File: config.mk
export PLATFORM = ihp-sg13g2
export DESIGN_NAME = fb_cfg_loader
export DESIGN_NICKNAME = d
export VERILOG_FILES = /design/src/rtl/fb_cfg_loader.sv
export SDC_FILE = /design/constraint.sdc
export NUM_CORES = 1
export LEC_CHECK = 0
export ABC_AREA = 1
export BUFFER_PORTS_ARGS = -buffer_cell sg13g2_buf_2
export CAP_MARGIN = 20
export CORE_MARGIN = 24
export CORE_UTILIZATION = 30
export DETAILED_ROUTE_END_ITERATION = 7
export PLACE_DENSITY = 0.59
export SLEW_MARGIN = 20
export SYNTH_ARGS = -nofsm -noshare
export SYNTH_HDL_FRONTEND = slang
export SYNTH_SLANG_ARGS = --single-unit
export TNS_END_PERCENT = 100
File: constraint.sdc
create_clock -name clk -period 1.2 [get_ports clk]
set_clock_uncertainty 0.15 [all_clocks]
set_input_delay 0.24 -clock clk [delete_from_list [all_inputs] [get_ports clk]]
set_output_delay 0.24 -clock clk [all_outputs]
set_load 0.02 [all_outputs]
File: src/rtl/fb_cfg_loader.sv
// Serial configuration loader for an fb_* config-cell chain: takes words over valid/ready and shifts
// CHAIN_LEN bits LSB-first into the chain. Optional readback of the chain tail under FB_CFG_READBACK_EN.
module fb_cfg_loader #(
  parameter int WORD_W    = 32,
  parameter int CHAIN_LEN = 64
) (
  input  logic              clk,
  input  logic              reset,
  input  logic              start,
  input  logic              start_clr,
  output logic              busy,
  output logic              done,
  input  logic [WORD_W-1:0] cfg_data,
  input  logic              cfg_valid,
  output logic              cfg_ready,
  output logic              config_clk,
  output logic              config_reset,
  output logic              config_in,
  input  logic              config_tail,
  output logic [WORD_W-1:0] rd_data,
  output logic              rd_valid
);

  localparam int CNT_W  = (CHAIN_LEN > 1) ? $clog2(CHAIN_LEN) : 1;
  localparam int BIDX_W = (WORD_W > 1) ? $clog2(WORD_W) : 1;
  localparam logic [CNT_W-1:0]  LAST_BIT = CNT_W'(CHAIN_LEN - 1);
  localparam logic [BIDX_W-1:0] LAST_IDX = BIDX_W'(WORD_W - 1);

  typedef enum logic [2:0] {
    S_IDLE,
    S_CLR,
    S_WAIT_WORD,
    S_SHIFT,
    S_DONE
  } state_t;

  state_t              r_state;
  state_t              w_state_nxt;
  logic                r_phase;
  logic                r_clr_cnt;
  logic [CNT_W-1:0]    r_bit_cnt;
  logic [BIDX_W-1:0]   r_bidx;
  logic [BIDX_W-1:0]   w_bidx_inc;
  logic [WORD_W-1:0]   r_word;
  logic                r_config_clk;
  logic                r_config_reset;
  logic                r_config_in;
  logic                w_hs;
  logic                w_last_bit;
  logic                w_word_end;

  assign w_hs       = (r_state == S_WAIT_WORD) && cfg_valid;
  assign w_last_bit = (r_bit_cnt == LAST_BIT);
  assign w_word_end = (r_bidx == LAST_IDX);
  assign w_bidx_inc = r_bidx + 1'b1;

  always_comb begin
    w_state_nxt = r_state;
    case (r_state)
      S_IDLE:      if (start) w_state_nxt = start_clr ? S_CLR : S_WAIT_WORD;
      S_CLR:       if (r_clr_cnt) w_state_nxt = S_WAIT_WORD;
      S_WAIT_WORD: if (w_hs) w_state_nxt = S_SHIFT;
      S_SHIFT: begin
        if (r_phase) begin
          if (w_last_bit)      w_state_nxt = S_DONE;
          else if (w_word_end) w_state_nxt = S_WAIT_WORD;
        end
      end
      S_DONE:      w_state_nxt = S_IDLE;
      default:     w_state_nxt = S_IDLE;
    endcase
  end

  // Chain outputs are registered so each bit sits stable on config_in across the config_clk rise.
  always_ff @(posedge clk or negedge reset) begin
    if (!reset) begin
      r_state        <= S_IDLE;
      r_phase        <= 1'b0;
      r_clr_cnt      <= 1'b0;
      r_bit_cnt      <= '0;
      r_bidx         <= '0;
      r_config_clk   <= 1'b0;
      r_config_reset <= 1'b0;
      r_config_in    <= 1'b0;
    end else begin
      r_state        <= w_state_nxt;
      r_clr_cnt      <= (r_state == S_CLR) ? ~r_clr_cnt : 1'b0;
      r_config_reset <= (w_state_nxt == S_CLR);
      case (r_state)
        S_IDLE: begin
          r_phase      <= 1'b0;
          r_bit_cnt    <= '0;
          r_bidx       <= '0;
          r_config_clk <= 1'b0;
          r_config_in  <= 1'b0;
        end
        S_WAIT_WORD: begin
          r_config_clk <= 1'b0;
          if (w_hs) begin
            r_config_in <= cfg_data[0];
            r_bidx      <= '0;
            r_phase     <= 1'b0;
          end
        end
        S_SHIFT: begin
          if (!r_phase) begin
            r_phase      <= 1'b1;
            r_config_clk <= 1'b1;
          end else begin
            r_phase      <= 1'b0;
            r_config_clk <= 1'b0;
            if (!w_last_bit) r_bit_cnt <= r_bit_cnt + 1'b1;
            if (w_last_bit || w_word_end) begin
              r_config_in <= 1'b0;
            end else begin
              r_bidx      <= w_bidx_inc;
              r_config_in <= r_word[w_bidx_inc];
            end
          end
        end
        default: begin
          r_config_clk <= 1'b0;
          r_config_in  <= 1'b0;
        end
      endcase
    end
  end

  always_ff @(posedge clk) begin
    if (w_hs) r_word <= cfg_data;
  end

  assign busy         = (r_state != S_IDLE);
  assign done         = (r_state == S_DONE);
  assign cfg_ready    = (r_state == S_WAIT_WORD);
  assign config_clk   = r_config_clk;
  assign config_reset = r_config_reset;
  assign config_in    = r_config_in;

`ifdef FB_CFG_READBACK_EN
  logic [WORD_W-1:0] r_shadow;
  logic [WORD_W-1:0] r_rd_data;
  logic              r_rd_valid;
  logic              w_word_closed;

  assign w_word_closed = (r_state == S_SHIFT) && r_phase && (w_last_bit || w_word_end);

  // Tail is sampled on the edge that raises config_clk, i.e. before the chain shifts that bit out.
  always_ff @(posedge clk) begin
    if (w_hs) r_shadow <= '0;
    else if ((r_state == S_SHIFT) && !r_phase) r_shadow[r_bidx] <= config_tail;
  end

  always_ff @(posedge clk or negedge reset) begin
    if (!reset) begin
      r_rd_valid <= 1'b0;
      r_rd_data  <= '0;
    end else begin
      r_rd_valid <= w_word_closed;
      if (w_word_closed) r_rd_data <= r_shadow;
    end
  end

  assign rd_data  = r_rd_data;
  assign rd_valid = r_rd_valid;
`else
  logic w_unused_tail;
  assign w_unused_tail = config_tail;
  assign rd_data       = '0;
  assign rd_valid      = 1'b0;
`endif

endmodule

# --- Word level (Yosys, flattened, before mapping) ---
# Cells that the tools add are included.
totals:
  elab_cells: 60
  out_inout_bits: 39
  regBits: 51
  input_bits: 38
classes:
  n_lt_le_gt_ge: 1
  mux: 26
  add_sub_neg: 2
  n_eq_ne: 11
  n_reduce_logical: 10
  bitwise_logic: 1
ops:
  columns: ["cell", "n"]
  rows:
  - ["$mux W3", 6]
  - ["$mux W5", 3]
  - ["$pmux W5 S3", 1]
  - ["$mux W6", 2]
  - ["$pmux W3 S4", 1]
  - ["$pmux W6 S2", 1]
  - ["$mux W1", 8]
  - ["$add A6 B1 Y6 const B", 1]
  - ["$eq A3 B1 Y1 const B", 2]
  - ["$eq A3 B2 Y1 const B", 2]
  - ["$eq A6 B6 Y1 const B", 1]
  - ["$lt A5 B6 Y1 const B", 1]
  - ["$ne A2 B2 Y1 const B", 3]
  - ["$reduce_bool A3 Y1", 2]
  - ["$add A5 B1 Y5 const B", 1]
  - ["$bmux W1 S5", 1]
  - ["$eq A5 B5 Y1 const B", 1]
  - ["$reduce_and A2 Y1", 2]
  - ["$reduce_and A4 Y1", 1]
  - ["$eq A3 B3 Y1 const B", 1]
  - ["$logic_not A3 Y1", 1]
  - ["$pmux W1 S3", 1]
  - ["$reduce_and A3 Y1", 1]
  - ["$mux W2", 1]
  - ["other kinds (6)", 6]

# --- Logic depth before layout (Yosys ltp) ---
# Gate-level depths: netlist of run 1.
depth:
  depth_word: 6
  mapped_depth: 11
  mapped_depth_nobuf: 11

# --- Least setup slack after synthesis of run 1 ---
# Ideal clock, no wire load.
synth_timing:
  path_type: "reg2reg"
  from: "register r_state[2]"
  to: "register r_word[12]"
  setup_time_ns: 0.118
  n_path_buf: 2
  period_less_slack_ns: 1.189
  stages_incl_launch_ff: 6
  t_arrival_ns: 0.922
  required_time_ns: 0.932
  setup_slack_ns: 0.011
  path_cell_list: "dfrbpq_1 > nor3_2 > nand2_1 > buf_2 > buf_2 > mux2_1"
synth_between:
  elab_chain_cells: 2
synth_lines:
  columns: ["item", "line_no", "text"]
  rows:
  - ["start, declared", "37", "state_t r_state;"]
  - ["start signal, assigned", "86", "r_state <= w_state_nxt;"]
  - ["$eq A3 B2 Y1", null, null]
  - ["net cfg_ready", "15", "output logic cfg_ready,"]
  - ["$logic_and A1 B1 Y1", "52", "assign w_hs = (r_state == S_WAIT_WORD) && cfg_valid;"]
  - ["end signal, assigned", "130", "if (w_hs) r_word <= cfg_data;"]
  - ["end, declared", "44", "logic [WORD_W-1:0] r_word;"]
# The timed path passes the listed nets, and every way through them passes these cells.
# A chain may end at the register's enable or synchronous reset.

# --- Worst setup path after layout of run 1 ---
layout_timing:
  from: "register r_bidx[0]"
  to: "register r_bidx[1]"
layout_between:
  elab_chain_cells: 4
  elab_cells_between_ends: 8
  cone_classes: "add/sub: 1; eq/ne: 2; mux: 3; reduce/logical: 2"
layout_lines:
  columns: ["item", "line_no", "text"]
  rows:
  - ["start, declared", "42", "logic [BIDX_W-1:0] r_bidx;"]
  - ["start signal, assigned", "116", "r_bidx <= w_bidx_inc;"]
  - ["$add A5 B1 Y5 or $eq A5 B5 Y1 (tied branches)", "55, 54", null]
  - ["$mux W5 or $logic_or A1 B1 Y1 (tied branches)", "113", "if (w_last_bit || w_word_end) begin"]
  - ["$mux W5 or $ne A2 B2 Y1 (tied branches)", null, null]
  - ["$pmux W5 S3 or $reduce_and A4 Y1 (tied branches)", null, null]
# Several ways; a longest one is shown, not always the timed one. The select of a mux whose other input is x is not followed.

==> metrics.txt, run 1 <==
status complete, but fails checks; failing checks negative setup slack; Final Instance Area 0.00640 mm2; P_leak between 500 and 600 nW; first-pass GRT wire length approximately 15000 um; setup TNS -0.426 ns; Yosys top cell area share 51.7%; Yosys Warn Count 1; Initial Util a little under a third; worst-margin pin slew 0.234 ns; placed cell areas 0.00578 mm2; CP endpoint kind flip-flop; Cell variety after synth 27; Avg Synthesized Cell Area between 15 and 20 um2; Critical Path AT about 1.3 ns; Synth area leaders dfrbpq_1, mux2_1, nand2_1, buf_1, nand3_1; grt ovf 0; Seq cells post-synth a little over 50; initial antenna violation count 0; vias 2129; Final Hold Vio Count 0; largest net degree at the start of global routing 9; crit-path max FO 6; routed len/inst between 20 and 25 um; Sequential Area 0.00251 mm2; Clock Latency Late Sink around 0.24 ns; gpl congestion approximately 0.52; Die W between 150 and 200 um; Syn-to-layout area delta 32.4%; Fill cells about 1000; area of the multi-input gates 0.00189 mm2; HPWL after DPL a little under 8000 um; Syn Inst Count 296; post-route ant nets 0; port bufs 42; die area just over 0.03 mm2; Die Y 175 um; Max Fclk 784 MHz; overall routing resource usage between 4 and 5%; I/O pin count just under 80; clock sink count 51; nets a little under 500; CTS Buf Count 9; Remaining DRCs 0; Std-Cell Rows 32; cell taking the most area after synthesis dfrbpq_1; final worst setup slack -0.0761 ns; Max-cap violations 0; Final Critical Period 1.28 ns; HP Class in -> reg; PD cells between 1000 and 1500 mW/mm2; Netlist Area Pre-Place a little under 0.005 mm2; layout cell share with drive strength beyond 1 about a quarter; CP Launch Type flip-flop; Iteration-0 DRC Markers 94; vias in the first global route between 2000 and 2500; H-tree depth 3; crit path kind reg -> reg; RSZ-0062 raised after global routing true; Via density ~4.7; CTS tree done; Worst Path Required about 1.2 ns; max-fanout violation count 0; slew margin rel. between 90 and 100%; diodes inserted 0; Final setup viols 21; clk root buf buf_4; sequential area share after synthesis between 50% and 60%; pins over their slew limit 0; CORE AREA roughly 0.015 mm2; Tcrit/Tclk final 106%; Tapcell Cnt 0; drt total wl 9880 um; clock-pin slew on the worst setup and hold paths 0.05 ns; VDD IR max between 40 and 50 mV; clock buffer depth 2; router iterations before antenna repair 4
-- report_power, final --
part	switching, mW	total (mW)	internal [mW]
Combinational	1.39	2.87	1.48
Sequential	0.294	3.71	3.42
Clock	0.373	0.662	0.289
Total	2.05	7.24	5.19
-- per-stage QoR --
step / std cells / setup slack (ns) / power [mW] / util, % / hold slack (ns)
floorplan: 359 / 0.0106 / 5.34 / - / 0.0950
finish: 450 / -0.0761 / 7.24 / 41.7 / 0.0344
detailed placement: 415 / -0.101 / 6.18 / 37.7 / 0.114
global route: 450 / -0.184 / 7.77 / 41.7 / 0.000335
CTS: 444 / -0.0590 / 7.01 / 39.9 / 0.0216
global placement: 415 / -0.0773 / 6.13 / 37.7 / 0.116
-- placed cells by master (no fill, tap or decap), types with 2 or more instances in the layout --
cell type   n
nor2b_1     3
nand4_1     2
buf_4      11
nand2_1    51
nand2b_1    6
nor3_1      2
inv_4       2
dfrbpq_2    7
buf_16      3
inv_1      22
nor2_1     13
nor3_2      4
buf_1      52
tiehi      32
nand3_1    20
o21ai_1     7
a21oi_2     3
xnor2_1     2
nor2_2     11
dfrbpq_1   44
tielo      33
buf_8       9
and2_1      2
inv_2       6
buf_2      50
mux2_1     31
a21oi_1    13
nand2_2     7
-- final timing paths --
check / from / to / slack, ns / cells after the start
max in group asynchronous: reset / r_bit_cnt[3]$_DFFE_PN0P_ / 0.55 / 2
worst min-delay path: cfg_data[21] / r_word[21]$_DFFE_PP_ / 0.03 / 2
min in group asynchronous: reset / r_state[0]$_DFF_PN0_ / 0.06 / 1
worst max register to register: r_bidx[0]$_DFFE_PN0P_ / r_bidx[1]$_DFFE_PN0P_ / -0.08 / 9
worst min register to register: r_clr_cnt$_DFF_PN0_ / r_clr_cnt$_DFF_PN0_ / 0.14 / 1
worst max-delay path: r_bidx[0]$_DFFE_PN0P_ / r_bidx[1]$_DFFE_PN0P_ / -0.08 / 9
-- what timing repair did --
action | CTS | global route
gates cloned | 0 | 0
setup buffers | 15 | 9
hold buffers | 0 | 0
resized for setup | 12 | 33
endpoints found under the setup margin | 10 | 45
pin swaps | 16 | 11
-- registers in the layout, summed over array words and instances, names as in the netlist --
register	cells
r_state	3
r_bit_cnt	6
r_phase	1
r_clr_cnt	1
r_word	32
r_bidx	5
config_clk	1
config_reset	1
config_in	1
-- routing by layer --
layer   vias up  routed length [um]  global-route usage [%]  share of wire, %
Metal5        -                   0                       0                 0
Metal4        0                  92                       0              0.93
Metal3       27                4400                    7.42                45
Metal2      891                5380                    10.2                54
Metal1     1211                   -                       -                 -
-- cell usage after synthesis --
| master | number |
|---|---|
| inv_1 | 19 |
| tielo | 1 |
| inv_4 | 1 |
| nand2b_1 | 6 |
| nor2b_1 | 3 |
| dfrbpq_1 | 51 |
| mux2_1 | 31 |
| buf_8 | 2 |
| nand3b_1 | 1 |
| nand4_1 | 2 |
| nand2_2 | 5 |
| xnor2_1 | 2 |
| buf_2 | 4 |
| nand2b_2 | 1 |
| nand2_1 | 53 |
| nor3_2 | 2 |
| buf_1 | 33 |
| nor3_1 | 4 |
| tiehi | 1 |
| and2_1 | 2 |
| nor2_2 | 8 |
| a21oi_1 | 15 |
| a21oi_2 | 1 |
| inv_2 | 5 |
| nand3_1 | 20 |
| o21ai_1 | 7 |
| nor2_1 | 16 |
-- worst max-delay path: stages (launching register included) --
cell and delay (ns):
dfrbpq_2 0.24, nand2_2 0.09, nor2_2 0.11, buf_2 0.11, nand2_2 0.06, o21ai_1 0.14, nor2_2 0.09, buf_1 0.09
nand3_1 0.04, o21ai_1 0.05
-- cell families after synthesis --
kind of cell / count (synthesis) / synth area share (%)
XOR/XNOR: 2 / 0.601
AND/OR/NAND/NOR: 123 / 21.5
AO/OA/AOI/OAI: 23 / 4.43
other: 2 / 0.300
buffers and inverters: 64 / 9.80
multiplexers: 31 / 11.6
flip-flops: 51 / 51.7
-- cell type report --
class	instances	share of cell area [%]
clock buffer	9	2.04
timing repair buffer	116	18.9
inverter	25	2.47
multi-input combinational	179	29.6
clock inverter	5	0.425
tie	65	7.37
sequential	51	39.3
Note: power is estimated with default switching activity, not from simulation.
==> inputs of run 2 (changes only) <==
--- a/config.mk
+++ b/config.mk
@@ -8,10 +8,11 @@
 export ABC_AREA = 1
 export BUFFER_PORTS_ARGS = -buffer_cell sg13g2_buf_2
 export CAP_MARGIN = 20
-export CORE_MARGIN = 24
-export CORE_UTILIZATION = 30
+export CORE_MARGIN = 20
+export CORE_UTILIZATION = 45
 export DETAILED_ROUTE_END_ITERATION = 7
-export PLACE_DENSITY = 0.59
+export GPL_TIMING_DRIVEN = 0
+export PLACE_DENSITY = 0.8
 export SLEW_MARGIN = 20
 export SYNTH_ARGS = -nofsm -noshare
 export SYNTH_HDL_FRONTEND = slang
==> run 2 against run 1 <==
Effect of this change:
- the run still ends with negative setup slack unresolved
- core utilization rose by 25 points
- combinational power rose by 11%
- wire length rose by 4.5%
- flip-flop and latch count did not move
- die area fell by 33%
==> metrics.txt, run 2 (synthesized netlist as in run 1, its figures left out) <==
RSZ-0062 raised after global routing true; pins over their slew limit 0 (unchanged); P_int 5.32 mW (+2.6%); crit path kind reg -> reg; CP endpoint kind flip-flop; worst-margin pin slew 0.238 ns (+0.00330 ns); setup TNS -1.93 ns (-1.50 ns); routed len/inst 21.5 um (-2.2%); die area 0.0206 mm2 (-33%); final worst setup slack -0.213 ns (-0.137 ns); CTS Buf Count 9 (unchanged); largest reg by FF count r_word; Iteration-0 DRC Markers 112 (+19%); first-pass GRT wire length 14700 um (-0.64%); Final setup viols 33 (+57%); I/O pin count 77 (unchanged); Std-Cell Rows 26 (-19%); nets 516 (+6.4%); max reg flops 32 (unchanged); VDD IR max 21.8 mV (-46%); Max-cap violations 0 (unchanged); CORE AREA 0.0101 mm2 (-34%); initial antenna violation count 0 (unchanged); gpl congestion 0.503 (-3.6%); Initial Util 47.7% (+16 points); Critical Path AT 1.36 ns (+0.11 ns); most frequent cells in the layout buf_1, nand2_1, buf_2, dfrbpq_1, tielo; Die W 144 um (-18%); Clock Latency Late Sink 0.24 ns (about the same); Post-CTS Hold Buffers 0 (unchanged); clk root buf buf_4; clock buffer depth 2 (unchanged); Largest regs r_word: 32 flops, r_bit_cnt: 6 flops, r_bidx: 5 flops; Syn-to-layout area delta 40.7%; largest net degree at the start of global routing 9 (unchanged); overall routing resource usage 6.50% (+2.1 points); Fill cells 488 (-51%); Remaining DRCs 0 (unchanged); P_leak 258 nW (-56%); drt total wl 10300 um (+4.5%); HPWL after DPL 7110 um (-8.7%); diodes inserted 0 (unchanged); status complete, but fails checks; Worst Path Required 1.14 ns (-0.04 ns); clock share of power 8.6% (-0.5 points); CTS tree done; crit-path max FO 7 (+1); Via density 4.82 (+1.9%); clock-pin slew on the worst setup and hold paths 0.05 ns (about the same); slew margin rel. 90.5% (-0.13 points); area of the multi-input gates 0.00195 mm2 (+3.0%); PD cells 1110 mW/mm2 (-1.7%); vias in the first global route 2314 (+0.35%); CP max stage cell dfrbpq_2; clock sink count 51 (unchanged); crit-path cells buf_16, nand2_2, nor2_2, buf_2, nand2_2, nor2_2, o21ai_1, nand2_2, inv_4, o21ai_1; Sequential Area 0.00251 mm2 (about the same); Final Hold Vio Count 0 (unchanged); Final Power 7.56 mW (+4.4%); max-fanout violation count 0 (unchanged); vias 2319 (+8.9%); Max Fclk 707 MHz (-9.7%); router iterations before antenna repair 4 (unchanged); Tcrit/Tclk final 118% (+11 points); HP Class in -> reg; Switch Pwr 2.24 mW (+9.1%); Final Critical Period 1.41 ns (+0.137 ns); Sequential Power Share 49.1% (-2.1 points); CP max stage delay 0.22 ns (-0.02 ns); CP Launch Type flip-flop; failing checks negative setup slack; Worst Path Buf+Inv 3 (+1); H-tree depth 3 (unchanged); crit-path leading delay family simple AND/OR/NAND/NOR gates; CP dominant cell by count nand2_2; R2R Setup Slk -0.21 ns (-0.14 ns); port bufs 42 (unchanged); post-route ant nets 0 (unchanged); switching share of power 29.6% (+1.3 points); commonest non-fill, non-tap cell in the layout buf_1; Die Y 144 um (-18%); Tapcell Cnt 0 (unchanged); grt ovf 0 (unchanged); combinational power share 42.3% (+2.7 points); layout cell share with drive strength beyond 1 25.8% (+0.45 points)
==> run 2: cell count changes in the layout (fill, tap and decap cells not counted), sizes merged <==
cell	before	now
buf	125	156
==> run 2: path summary, 6_finish.rpt <==
check,depth (start not counted),start,to
worst min register to register,1,r_clr_cnt$_DFF_PN0_,r_clr_cnt$_DFF_PN0_
min in group asynchronous,2,reset,r_state[2]$_DFF_PN0_
worst min-delay path,2,cfg_data[25],r_word[25]$_DFFE_PP_
worst max register to register,10,r_bidx[0]$_DFFE_PN0P_,r_bidx[3]$_DFFE_PN0P_
max in group asynchronous,3,reset,r_bit_cnt[3]$_DFFE_PN0P_
worst max-delay path,10,r_bidx[0]$_DFFE_PN0P_,r_bidx[3]$_DFFE_PN0P_
==> run 2: timing repair <==
item / in CTS / in global routing
endpoints found under the setup margin: 36 / 39
setup buffers: 43 / 20
pin swaps: 28 / 25
resized for setup: 45 / 28
==> run 2: power by group through the flow <==
stage	clock [mW]	sequential (mW)	combinational (mW)
6_report	0.652	3.71	3.20
5_1_grt	0.725	3.78	3.46
4_1_cts	0.666	3.72	2.73
3_5_place_dp	0	3.72	2.17
3_3_place_gp	0	3.70	2.08
2_1_floorplan	0	3.65	1.69
==> run 2: through the flow <==
step / std cells / area [um2] / hold WS, ns / util [%] / setup slack [ns]
finish: 481 / 6800 / 0.0387 / 67.0 / -0.213
detailed placement: 409 / 5730 / 0.112 / 56.5 / -0.403
global placement: 401 / 5670 / 0.104 / 55.9 / -0.130
floorplan: 359 / 5290 / 0.0950 / - / 0.0106
CTS: 463 / 6420 / 0.0264 / 63.3 / -0.111
global route: 481 / 6800 / 0.0171 / 67.0 / -0.294
==> run 2: worst register-to-register path: stages, from the launching register on <==
cell	delay, ns
dfrbpq_2	0.22
buf_16	0.09
nand2_2	0.09
nor2_2	0.11
buf_2	0.10
nand2_2	0.07
nor2_2	0.09
o21ai_1	0.11
nand2_2	0.08
inv_4	0.04
o21ai_1	0.12
==> run 2: layout make-up <==
cell class	count	share of cell area [%]
Buffer	37	5.87
Clock buffer	9	1.92
Clock inverter	5	0.400
Inverter	25	2.46
Multi-Input combinational cell	179	28.6
Sequential cell	51	37.0
Tie cell	65	6.94
Timing Repair Buffer	110	16.8
==> run 2: layer usage <==
layer	wire [um]	vias up	track usage, %
Metal4	336	0	0.206
Metal1	-	1270	-
Metal5	0	-	0
Metal3	4130	60	10.2
Metal2	5850	989	16.3
==> inputs of run 3 (changes only) <==
--- a/config.mk
+++ b/config.mk
@@ -12,7 +12,7 @@
 export CORE_UTILIZATION = 45
 export DETAILED_ROUTE_END_ITERATION = 7
 export GPL_TIMING_DRIVEN = 0
-export PLACE_DENSITY = 0.8
+export PLACE_DENSITY_LB_ADDON = 0.15
 export SLEW_MARGIN = 20
 export SYNTH_ARGS = -nofsm -noshare
 export SYNTH_HDL_FRONTEND = slang
==> run 3 against run 2 <==
Effect of this change:
- the flow still finishes with violations (negative setup slack)
- wire length is 9.2% lower
- worst setup slack gained 0.14 ns
- global-route usage hardly changed
- cell area is 4.7% lower
- cell count down 2.3%
- total power decreased by 4.4%
- first-iteration DRC count rose by 12%
- core utilization shrank 3.1 points
- critical path type unchanged
==> metrics.txt, run 3 (synthesized netlist as in run 1, its figures left out) <==
CP max stage cell dfrbpq_2; CP dominant cell by count nand3_1; Critical Path AT 1.24 ns (-0.12 ns); router iterations before antenna repair 4 (unchanged); CP endpoint kind flip-flop; Iteration-0 DRC Markers 125 (+12%); grt ovf 0 (unchanged); switching share of power 28.7% (-0.94 points); slew margin rel. 90.7% (+0.23 points); crit-path cells buf_8, inv_4, nor2_2, buf_8, nand2_1, nand2_1, nor2_1, nand2_2, nand3_1, nand3_1, nand3_1, a21oi_1; initial antenna violation count 0 (unchanged); HP Class in -> reg; nets 505 (-2.1%); die area 0.0206 mm2 (unchanged); vias 2170 (-6.4%); Final Hold Vio Count 0 (unchanged); Tcrit/Tclk final 106% (-11 points); CTS tree done; routed len/inst 19.9 um (-7.1%); placed cell areas 0.00573 mm2 (unchanged); layout cell share with drive strength beyond 1 25.3% (-0.46 points); Sequential Power Share 51.3% (+2.2 points); I/O pin count 77 (unchanged); Remaining DRCs 0 (unchanged); port bufs 42 (unchanged); status complete, but fails checks; Final Critical Period 1.28 ns (-0.137 ns); Syn-to-layout area delta 34.1%; CTS Buf Count 9 (unchanged); worst-margin pin slew 0.232 ns (-0.00569 ns); HPWL after DPL 6810 um (-4.3%); post-route ant nets 0 (unchanged); max-fanout violation count 0 (unchanged); Fill cells 550 (+13%); commonest non-fill, non-tap cell in the layout buf_1; area of the multi-input gates 0.00192 mm2 (-1.4%); pins over their slew limit 0 (unchanged); CP max stage delay 0.21 ns (about the same); Switch Pwr 2.07 mW (-7.4%); P_leak 263 nW (+1.9%); crit-path max FO 6 (-1); crit path kind reg -> reg; drt total wl 9370 um (-9.2%); Std-Cell Rows 26 (unchanged); Clock Latency Late Sink 0.24 ns (about the same); Max-cap violations 0 (unchanged); failing checks negative setup slack; clock sink count 51 (unchanged); Sequential Area 0.00251 mm2 (unchanged); most frequent cells in the layout buf_1, buf_2, nand2_1, dfrbpq_1, tielo; Initial Util 47.7% (unchanged); CP Launch Type flip-flop; CORE AREA 0.0101 mm2 (unchanged); clock buffer depth 2 (unchanged); largest reg by FF count r_word; Final Power 7.23 mW (-4.4%); clock share of power 9.2% (+0.6 points); Die W 144 um (unchanged); VDD IR max 19.4 mV (-11%); PD cells 1120 mW/mm2 (+0.28%); clock-pin slew on the worst setup and hold paths 0.05 ns (about the same); overall routing resource usage 6.46% (-0.040 points); Max Fclk 783 MHz (+11%); Via density 4.62 (-4.2%); H-tree depth 3 (unchanged); first-pass GRT wire length 14500 um (-1.4%); Post-CTS Hold Buffers 0 (unchanged); Largest regs r_word: 32 flops, r_bit_cnt: 6 flops, r_bidx: 5 flops; Die Y 144 um (unchanged); P_int 5.16 mW (-3.1%); diodes inserted 0 (unchanged); gpl congestion 0.510 (+1.5%); max reg flops 32 (unchanged); Final setup viols 10 (-70%); final hold slack 0.0404 ns (+0.00172 ns); Final Instance Area 0.00648 mm2 (-4.7%); final worst setup slack -0.0766 ns (+0.137 ns); vias in the first global route 2322 (+0.35%); largest net degree at the start of global routing 9 (unchanged); RSZ-0062 raised after global routing true; Worst Path Required 1.16 ns (+0.02 ns); clk root buf buf_4; combinational power share 39.5% (-2.8 points); Tapcell Cnt 0 (unchanged)
==> run 3: cell count changes in the layout (fill, tap and decap cells not counted) <==
cell     before  now
inv_4         4    3
buf_2        45   49
a21oi_2       8    5
a21oi_1       8   11
inv_1        21   22
nor2_2       14   12
buf_1        88   75
buf_4        10   13
nand2_2      12   11
nor2_1       10   12
nand2_1      46   47
buf_8         5    7
buf_16        8    1
==> run 3: worst paths after layout <==
kind                                          startpoint                  endpoint  slack (ns)  cells after the start
worst min register to register  r_bit_cnt[1]$_DFFE_PN0P_  r_bit_cnt[1]$_DFFE_PN0P_        0.14                      2
worst min-delay path                        cfg_data[29]      r_word[29]$_DFFE_PP_        0.04                      2
worst max-delay path               r_bidx[0]$_DFFE_PN0P_     config_in$_DFFE_PN0P_       -0.08                     12
min in group asynchronous                          reset      r_state[2]$_DFF_PN0_        0.15                      2
worst max register to register     r_bidx[0]$_DFFE_PN0P_     config_in$_DFFE_PN0P_       -0.08                     12
max in group asynchronous                          reset  r_bit_cnt[5]$_DFFE_PN0P_        0.45                      3
==> run 3: area by class of cell <==
class                           instances  share of cell area (%)
Buffer                                 37                    4.34
Clock buffer                            9                    2.02
Clock inverter                          5                   0.420
Inverter                               25                    2.49
Sequential cell                        51                    38.8
Tie cell                               65                    7.28
Multi-Input combinational cell        179                    29.6
Timing Repair Buffer                   99                    15.1
==> run 3: repair_timing <==
action	CTS	global route
resized for setup	26	21
setup buffers	39	15
endpoints found under the setup margin	36	40
pin swaps	21	22
==> run 3: critical path: cells and delay by family (launching register included) <==
family	cells	cell delay, ns
flip-flops	1	0.21
AND/OR/NAND/NOR	8	0.48
buffers and inverters	3	0.23
AO/OA/AOI/OAI	1	0.08
==> run 3: power by group through the flow <==
stage | Clock (mW) | Combinational [mW] | Sequential, mW
6_report | 0.668 | 2.85 | 3.71
5_1_grt | 0.753 | 3.16 | 3.78
4_1_cts | 0.680 | 2.65 | 3.71
3_5_place_dp | 0 | 2.16 | 3.71
3_3_place_gp | 0 | 2.11 | 3.70
2_1_floorplan | 0 | 1.69 | 3.65
==> run 3: metrics by stage <==
stage,setup slack (ns),util [%],instances,setup TNS [ns]
2_1_floorplan,0.0106,-,359,0
3_3_place_gp,-0.129,55.9,401,-1.51
3_5_place_dp,-0.354,56.5,409,-6.01
4_1_cts,-0.0913,62.1,459,-0.109
5_1_grt,-0.209,63.9,470,-1.49
6_report,-0.0766,63.9,470,-0.371
==> run 3: metal layers <==
metal / GRT usage, % / wire length [um] / vias to the layer above
Metal4: 0 / 214 / 0
Metal2: 16.0 / 5100 / 884
Metal5: 0 / 0 / -
Metal1: - / - / 1249
Metal3: 10.4 / 4050 / 37
